$ cat config.mk
export PLATFORM = ihp-sg13g2
export DESIGN_NAME = victim_writeback_buffer
export DESIGN_NICKNAME = d
export VERILOG_FILES = /design/src/rtl/victim_writeback_buffer.sv
export SDC_FILE = /design/constraint.sdc
export NUM_CORES = 2
export LEC_CHECK = 0
export ABC_CLOCK_PERIOD_IN_PS = 1400
export BUFFER_PORTS_ARGS = -buffer_cell sg13g2_buf_2
export CORE_MARGIN = 22
export CORE_UTILIZATION = 41
export CTS_CLUSTER_DIAMETER = 60
export CTS_CLUSTER_SIZE = 7
export DETAILED_ROUTE_END_ITERATION = 10
export PLACE_DENSITY = 0.61
export SETUP_SLACK_MARGIN = 0.5
export SYNTH_ARGS = -nofsm -noshare
export SYNTH_HDL_FRONTEND = slang
export SYNTH_SLANG_ARGS = --single-unit
$ cat constraint.sdc
create_clock -name clk -period 1.4 [get_ports clk]
set_input_delay 0.14 -clock clk [delete_from_list [all_inputs] [get_ports clk]]
set_output_delay 0.14 -clock clk [all_outputs]
set_load 0.02 [all_outputs]
$ cat src/rtl/victim_writeback_buffer.sv
`default_nettype none
// ============================================================================
//  Module   : victim_writeback_buffer
//  Purpose  : Small FIFO between the victim cache and the next memory level.
//             Accepts evicted 512-bit blocks with their {ptag,vindex} line
//             address, drains each block as eight 64-bit beats under a
//             valid/ready handshake, and offers a snoop port so a victim
//             cache miss can find a line still waiting to be written back.
//  Ports    : clk                     - clock, all state on rising edge
//             reset                   - asynchronous, active-low
//             evict_valid/addr/block  - eviction offer from victim cache
//             evict_ready             - buffer has a free entry
//             mem_valid/addr/beat/data/last, mem_ready - memory beat channel
//             lookup_addr, lookup_hit - snoop of occupied entries
//             count                   - occupied entries (0..DEPTH)
//  Revision : 1.0 - initial release
// ============================================================================
module victim_writeback_buffer #(
    parameter int DEPTH   = 4,
    parameter int ADDR_W  = 50,
    parameter int BLOCK_W = 512,
    parameter int BEAT_W  = 64
) (
    input  logic                   clk,
    input  logic                   reset,
    input  logic                   evict_valid,
    input  logic [ADDR_W-1:0]      evict_addr,
    input  logic [BLOCK_W-1:0]     evict_block,
    output logic                   evict_ready,
    output logic                   mem_valid,
    output logic [ADDR_W-1:0]      mem_addr,
    output logic [2:0]             mem_beat,
    output logic [BEAT_W-1:0]      mem_data,
    output logic                   mem_last,
    input  logic                   mem_ready,
    input  logic [ADDR_W-1:0]      lookup_addr,
    output logic                   lookup_hit,
    output logic [$clog2(DEPTH):0] count
);

    localparam int         c_PTR_W     = $clog2(DEPTH);
    localparam int         c_CNT_W     = c_PTR_W + 1;
    localparam int         c_BEATS     = BLOCK_W / BEAT_W;
    localparam logic [2:0] c_LAST_BEAT = 3'(c_BEATS - 1);

    localparam logic [0:0] c_ST_IDLE = 1'b0;
    localparam logic [0:0] c_ST_SEND = 1'b1;

    logic [ADDR_W-1:0]  r_addr_mem [DEPTH];
    logic [BLOCK_W-1:0] r_data_mem [DEPTH];
    logic [c_PTR_W-1:0] r_wr_ptr;
    logic [c_PTR_W-1:0] r_rd_ptr;
    logic [c_CNT_W-1:0] r_count;
    logic [2:0]         r_beat;
    logic [0:0]         r_state;

    logic               w_push;
    logic               w_accept;
    logic               w_pop;
    logic [c_CNT_W-1:0] w_count_next;
    logic [BLOCK_W-1:0] w_head_block;
    logic [BEAT_W-1:0]  w_head_beat;
    logic [DEPTH-1:0]   w_hit_vec;

    // Ready depends only on occupancy, so a full buffer refuses a block even
    // when the head is being popped on the same edge.
    assign evict_ready = (r_count < c_CNT_W'(DEPTH));
    assign w_push      = evict_valid && evict_ready;
    assign mem_valid   = (r_state == c_ST_SEND);
    assign w_accept    = mem_valid && mem_ready;
    assign w_pop       = w_accept && (r_beat == c_LAST_BEAT);

    always_comb begin
        w_count_next = r_count;
        if (w_push && !w_pop) begin
            w_count_next = r_count + c_CNT_W'(1);
        end else if (!w_push && w_pop) begin
            w_count_next = r_count - c_CNT_W'(1);
        end
    end

    // Storage is intentionally not reset; occupancy is derived from pointers.
    always_ff @(posedge clk) begin
        if (w_push) begin
            r_addr_mem[r_wr_ptr] <= evict_addr;
            r_data_mem[r_wr_ptr] <= evict_block;
        end
    end

    always_ff @(posedge clk or negedge reset) begin
        if (!reset) begin
            r_wr_ptr <= '0;
            r_rd_ptr <= '0;
            r_count  <= '0;
            r_beat   <= '0;
            r_state  <= c_ST_IDLE;
        end else begin
            if (w_push) begin
                r_wr_ptr <= r_wr_ptr + c_PTR_W'(1);
            end
            if (w_pop) begin
                r_rd_ptr <= r_rd_ptr + c_PTR_W'(1);
            end
            r_count <= w_count_next;

            case (r_state)
                c_ST_IDLE: begin
                    if (r_count != '0) begin
                        r_state <= c_ST_SEND;
                        r_beat  <= '0;
                    end
                end
                c_ST_SEND: begin
                    if (w_accept) begin
                        if (r_beat == c_LAST_BEAT) begin
                            r_beat <= '0;
                            // Continue straight into the next block (including
                            // one enqueued on this very edge) without a bubble.
                            r_state <= (w_count_next != '0) ? c_ST_SEND : c_ST_IDLE;
                        end else begin
                            r_beat <= r_beat + 3'd1;
                        end
                    end
                end
                default: begin
                    r_state <= c_ST_IDLE;
                    r_beat  <= '0;
                end
            endcase
        end
    end

    assign w_head_block = r_data_mem[r_rd_ptr];

    always_comb begin
        w_head_beat = '0;
        for (int b = 0; b < c_BEATS; b++) begin
            if (r_beat == 3'(b)) begin
                w_head_beat = w_head_block[b*BEAT_W +: BEAT_W];
            end
        end
    end

    assign mem_addr = mem_valid ? r_addr_mem[r_rd_ptr] : '0;
    assign mem_data = mem_valid ? w_head_beat : '0;
    assign mem_beat = r_beat;
    assign mem_last = mem_valid && (r_beat == c_LAST_BEAT);
    assign count    = r_count;

    // An entry is occupied when its distance from the read pointer is below
    // the count; the head stays visible until its last beat is accepted.
    generate
        for (genvar i = 0; i < DEPTH; i++) begin : g_hit
            logic [c_PTR_W-1:0] w_offset;
            assign w_offset     = c_PTR_W'(i) - r_rd_ptr;
            assign w_hit_vec[i] = ({1'b0, w_offset} < r_count) &&
                                  (r_addr_mem[i] == lookup_addr);
        end
    endgenerate

    assign lookup_hit = |w_hit_vec;

endmodule
`default_nettype wire

==> Yosys cells after proc, flatten, opt, wreduce, memory -nomap -nowiden <==
Memory sizes are Yosys's and may differ from the RTL's.
Index checks and enable logic that the tools add are counted.
{ "totals": {"in_bits": 616, "n_memories": 2, "ramBits": 2248, "reg_bits": 11, "out_inout_bits": 124} }
{ "classes": {"n_mux": 23, "n_eq_ne": 13, "reduce_logical": 17, "n_bitwise": 1, "magnitude_cmp": 5, "add_sub_neg": 9} }
{ "mem_list": {"columns": ["name", "words", "width", "read_ports", "rd_ports_with_merged_regs", "wr", "line_no", "text"], "rows": [
  ["r_data_mem", 4, 512, 1, 0, 1, "50", "logic [BLOCK_W-1:0] r_data_mem [DEPTH];"],
  ["r_addr_mem", 4, 50, 5, 0, 1, "49", "logic [ADDR_W-1:0] r_addr_mem [DEPTH];"]
]} }
{ "op_table": {"columns": ["operator", "count"], "rows": [
  ["$mux W64", 9],
  ["$eq A50 B50 Y1", 4],
  ["$mux W50", 1],
  ["$mux W3", 5],
  ["$eq A3 B3 Y1 const B", 4],
  ["$lt A2 B3 Y1", 4],
  ["$logic_and A1 B1 Y1", 10],
  ["$add A3 B1 Y3 const B", 2],
  ["$eq A3 B2 Y1 const B", 2],
  ["$mux W1", 6],
  ["$pmux W3 S2", 1],
  ["$reduce_bool A3 Y1", 2],
  ["$add A2 B1 Y2 const B", 2],
  ["$reduce_or A4 Y1", 1],
  ["$sub A1 B2 Y2 const A", 2],
  ["$sub A2 B2 Y2 const A", 2],
  ["$eq A3 B1 Y1 const B", 1],
  ["$logic_not A3 Y1", 1],
  ["$lt A3 B3 Y1 const B", 1],
  ["$sub A3 B1 Y3 const B", 1],
  ["$logic_not A1 Y1", 2],
  ["$ne A2 B1 Y1 const B", 1],
  ["$ne A2 B2 Y1 const B", 1],
  ["$pmux W1 S2", 1],
  ["other kinds (2)", 2]
]} }

==> Logic depth before layout (Yosys ltp) <==
{ "depth": {"depth_word": 11, "mapped_depth": 10, "depth_no_buf": 6} }

==> Worst setup path before layout <==
No wires, ideal clock.
{ "synth_timing": {"path_kind": "reg-to-output", "startpoint": "register r_rd_ptr[0]", "endpoint": "output mem_data[55]", "n_path_buf": 3, "required_ns": 1.260, "path_stages_with_launch": 8, "t_arrival_ns": 1.107, "setup_slack_ns": 0.153, "cell_sequence": "dfrbpq_1 buf_16 buf_8 buf_4 mux4_1 a22oi_1 nand4_1 and2_1"} }
{ "synth_via": {"elab_chain_len": 10} }
{ "synth_rtl": {"columns": ["element", "line_no", "text"], "rows": [
  ["start: declaration", "52", "logic [c_PTR_W-1:0] r_rd_ptr;"],
  ["start signal: assignment", "102", "r_rd_ptr <= r_rd_ptr + c_PTR_W'(1);"],
  ["$mem_v2 Z4 W512 (*)", null, null],
  ["$mux W64 (7 in series)", "138", "if (r_beat == 3'(b)) begin"],
  ["$mux W64 (*)", "138", null],
  ["$mux W64 (*)", "145", "assign mem_data = mem_valid ? w_head_beat : '0;"],
  ["end: declaration", "33", "output logic [BEAT_W-1:0] mem_data,"]
]} }
Every way passes the cells marked *; elsewhere a longest branch is shown, timed or not.

==> Worst setup path after layout <==
{ "layout_timing": {"startpoint": "register r_rd_ptr[0]", "endpoint": "output lookup_hit"} }
{ "layout_via": {"elab_chain_len": 4, "word_cells_on_any_way": 13} }
{ "layout_rtl": {"columns": ["element", "line_no", "text"], "rows": [
  ["$sub A1 B2 Y2 or $sub A2 B2 Y2 (tied branches)", "155", "assign w_offset = c_PTR_W'(i) - r_rd_ptr;"],
  ["$lt A2 B3 Y1", "156", "assign w_hit_vec[i] = ({1'b0, w_offset} < r_count) &&"],
  ["$logic_and A1 B1 Y1", "156", null],
  ["$reduce_or A4 Y1 (*)", "161", "assign lookup_hit = |w_hit_vec;"],
  ["end: declaration", "37", "output logic lookup_hit,"]
]} }
Marks and branches as above.

==> results.md <==
- TritonCTS built the clock tree.
- The clock drives roughly 2300 sinks.
- The highest fanout seen on the critical path is 6.
- The total of fill cells in the finished design is around 23000.
- The required time of the worst setup path is between 1 and 1.5 ns.
- Relative to the synthesized area, the layout overhead comes to 34.9%.
- No sink is reached through more buffers than the 4 on the longest clock path.
- The register area is approximately 0.11 sq mm.
- Counting cells, the worst reg-to-reg path comes to 11.
- The floorplan step defined a die boundary enclosing about 0.55 sq mm.
- Together, buffers and inverters on the worst path number 8.
- In this run, CTS created clock tree buffers numbering 436.
- At the pin with the least slew margin, the transition time is 0.329 ns.
- The overall die height is 741 microns.
- The largest net degree at the start of global routing is 17.
- The leakage component of the power is between 15000 and 20000 nW.
- Global routing consumed, over all layers together, between 10 and 15% of the routing resources.
- Clock-pin slew was measured on the worst setup and hold paths at ~0.020 ns.
- The worst setup path is launched from a flip-flop.
- The design draws 300 mW.
- The number of global-route vias before repair is between 70000 and 80000.
- After detailed routing, the number of remaining DRC violations is 0.
- In this run, synthesis produced a sequential element count of approximately 2300.
- Sorting the synthesized cells by area gives the leading types as dfrbpq_1 (56%), mux2_1 (20%), mux4_1 (11%), buf_16 (2.7%), buf_8 (2.7%).
- The detailed-router iteration count before antenna repair is 8.
- The HPWL after detailed placement is between 300000 and 400000 microns.
- The max-fanout violation count came to 2.
- For the worst-skew pair, the clock arrives at the later sink with an insertion delay of roughly 0.49 ns.
- The fraction of the cycle the final worst path needs is 165%.
- The worst register-to-register path has a setup slack of -0.09 ns.
- The smallest clock period supported by the final layout is computed as 2.31 ns.
- The top cell type by total area after synthesis is dfrbpq_1.
- In this run the core area contains around 180 standard-cell rows.
- The initial antenna violation count came to 31.
- The worst setup margin is -0.907 ns.
- The count of nets after finishing is roughly 12000.
- The total grt overflow is 0.
- The post-route Metal2 wirelength is between 200000 and 250000 microns.
- The share of the synthesized area in the top cell type is 55.6%.
- The final number of setup-violating endpoints is roughly 340.
- The number of failing hold endpoints at the final stage is 0.
- The reg-to-reg endpoint is r_data_mem[1][316].
- The capturing element type of the critical path is an output pin.
- Port buffering added between 700 and 800 buffers.
- The signal on the critical path passes through buf_16, buf_8, buf_8, buf_2, buf_8, buf_1, o21ai_1, mux2_1, o21ai_1, buf_2, nand4_1, nand4_1, buf_2.
- The initial core utilization is roughly 40%.
- For the final database, setup skew stands at roughly 0.015 ns.
- The most critical setup path has its startpoint at r_rd_ptr[0].
- The routed via count is around 66000.
- The region available for standard cell placement spans around 0.48 sq mm.
- The remaining number of nets flagged by the antenna check after routing is 0.
- Detailed routing placed a total of slightly above 200000 microns of wire on Metal3.
- The share of post-route cells with drive strength above 1 is roughly a fifth.
- The buffer type at the clock tree root is buf_16.
- Leaving out fill and tap cells, the most frequent cell in the layout is dfrbpq_1.
- The congestion estimate from routability-driven global placement came to between 0.5 and 0.6.
- The number of well taps is 0.
- The critical path ends at lookup_hit.
- The startpoint identified for the worst register-to-register timing path is count[2].
- The final number of max-transition violations came to 0.
- The run finished, with violations left.
- The cell count along the critical path is 13.
- The die width is 741 microns.
- Dividing total power by cell area gives a power density of ~1100 mW/mm^2.
- On the critical path, the stage with the largest delay is an instance of nand4_1.
- The number of max-cap violations is 0.
- Timing would allow up to ~430 MHz.
- The delay contributed by the slowest stage of the critical path is 0.29 ns.
- For this design the top-level I/O count stands at 740.
- The largest voltage drop on the vdd net is between 0.015 and 0.02 V.
- The class of the most critical hold timing path is input pin to flip-flop.
- The library cells used most frequently in the layout, excluding fill and tap cells, are dfrbpq_1 (2251), tiehi (2248), mux2_1 (2238), buf_2 (836), buf_16 (788).
- The count of mapped cells out of synthesis is ~7000.
- Using the TritonRoute via totals, the vias-per-cell ratio works out to about 5.8.
- The average cell area after synthesis is 28.5 sq um.
- The first global-routing pass estimated about 640000 microns of wire.
- The setup path with the least slack is of type flip-flop to output pin.
- The wire length per cell after detailed routing is 38.8 microns.
- Summed over all nets, wire length on Metal4 after detailed routing comes to around 4500 microns.
- The family with the most delay on the worst path is buffers and inverters.
- The worst pin sits at a relative slew slack of 86.9%.
- Summing all multi-input logic gate instances after layout gives 0.0713 sq mm.
- The number of different library cells used by synthesis comes to 37.
- The final reports fail on fanout limit, setup timing.
- The finished cells cover about 0.27 sq mm.
- The synthesized cell area is 0.199 sq mm.
- The sequential fraction of the synthesis area is 55.6%.
- For this run, the number of Yosys warnings is 1.
- After the first detailed-routing iteration, the DRC count stood at 2486.
- The total routed wirelength is 447000 microns.
- The level count of the clock H-tree is 6.
- The worst endpoint data arrival time is 2.17 ns.
- The placed instances occupy a cell area of approximately 0.22 sq mm.
- Setup repair after global routing could not meet its margin everywhere.
-- flip-flops by register name, summed over array words and instances (netlist names) --
register / flops
count: 3
mem_beat: 3
mem_valid: 1
r_addr_mem: 200
r_data_mem: 2048
r_rd_ptr: 2
r_wr_ptr: 2
-- worst min-delay path by stage --
| stage | to | slack [ns] | depth (start not counted) | startpoint |
|---|---|---|---|---|
| 6_report | r_data_mem[1][390] | 0.24 | 3 | evict_block[390] |
| 3_5_place_dp | r_data_mem[0][53] | 0.31 | 1 | r_data_mem[0][53] |
| 3_3_place_gp | mem_beat[0] | 0.31 | 1 | mem_beat[0] |
| 4_1_cts | r_addr_mem[2][38] | 0.0002 | 4 | evict_addr[38] |
| 5_1_grt | r_data_mem[1][390] | 0.02 | 3 | evict_block[390] |
| 2_1_floorplan | count[0] | 0.24 | 0 | reset |
-- worst reg2reg max path, stage by stage (launching register included) --
cell and delay (ns):
dfrbpq_2 0.22, buf_8 0.09, nor2b_2 0.07, buf_1 0.09, nand2_2 0.06, nor2_2 0.13, buf_8 0.15, buf_1 0.11
buf_8 0.08, buf_8 0.10, buf_8 0.11, mux2_1 0.17
-- report_power, final --
part | internal [mW] | switching [mW]
clock network | 49.9 | 22.8
registers | 128 | 11.0
logic | 57.6 | 30.0
total | 236 | 63.8
-- synth_stat cells --
library cell / count
buf_4: 119
or2_1: 1
and2_1: 117
xnor2_1: 120
a21oi_1: 5
and4_1: 1
buf_1: 582
nor2_1: 2
buf_8: 225
mux2_1: 2238
nor2b_2: 1
nor4_2: 6
or4_1: 1
a221oi_1: 6
nand2_2: 4
tiehi: 1
o21ai_1: 24
mux4_1: 562
inv_2: 1
inv_8: 1
buf_2: 57
nand2_1: 14
dfrbpq_1: 2259
and3_1: 1
nand4_1: 104
inv_4: 1
xor2_1: 68
nor3_1: 3
nor2_2: 4
inv_1: 37
nor3_2: 6
buf_16: 118
a22oi_1: 270
nor2b_1: 5
nand3_1: 7
nand2b_1: 2
nor4_1: 19
-- layer usage --
metal   track usage [%]  share of wire [%]  vias up
Metal1                -                  -    34500
Metal2             23.7                 53    31200
Metal3             17.2                 46      571
Metal4            0.130                1.0       44
Metal5                0              0.058        -
-- per-stage QoR --
stage	hold WS [ns]	util [%]	setup TNS, ns	cells	setup WS [ns]
2_1_floorplan	0.237	-	0	9239	0.238
3_3_place_gp	0.306	46.2	-124.87	10100	-0.619
3_5_place_dp	0.309	46.2	-137.78	10100	-0.601
4_1_cts	0.000211	54.2	-110.42	11300	-1.11
5_1_grt	0.0173	55.5	-199.81	11500	-1.16
6_report	0.240	55.5	-81.10	11500	-0.907
-- repair_timing --
action	CTS	global route
pin swaps	189	109
setup buffers	65	148
hold buffers	638	0
hold endpoints to repair	2262	0
endpoints found under the setup margin	2381	2381
gates resized for setup	453	365
-- area by class of cell --
type | instances | area share (%)
Clock buffer | 489 | 8.09
Antenna cell | 13 | 0.0263
Inverter | 40 | 0.0885
Timing Repair Buffer | 2766 | 17.8
Sequential cell | 2259 | 41.2
Clock inverter | 95 | 0.223
Tie cell | 2248 | 6.07
Multi-Input combinational cell | 3591 | 26.5
-- kinds of logic (layout without fill, tap and decap cells) --
kind of cell | after synthesis | in the layout | share of synthesized area, %
buffers and inverters | 1141 | 3390 | 8.72
other | 1 | 2261 | 0.00364
XOR/XNOR | 188 | 188 | 1.37
multiplexers | 2800 | 2800 | 31.1
flip-flops | 2259 | 2259 | 55.6
AND/OR/NAND/NOR | 298 | 298 | 1.53
AO/OA/AOI/OAI | 305 | 305 | 1.65
Power figures use the tool's default switching activity.
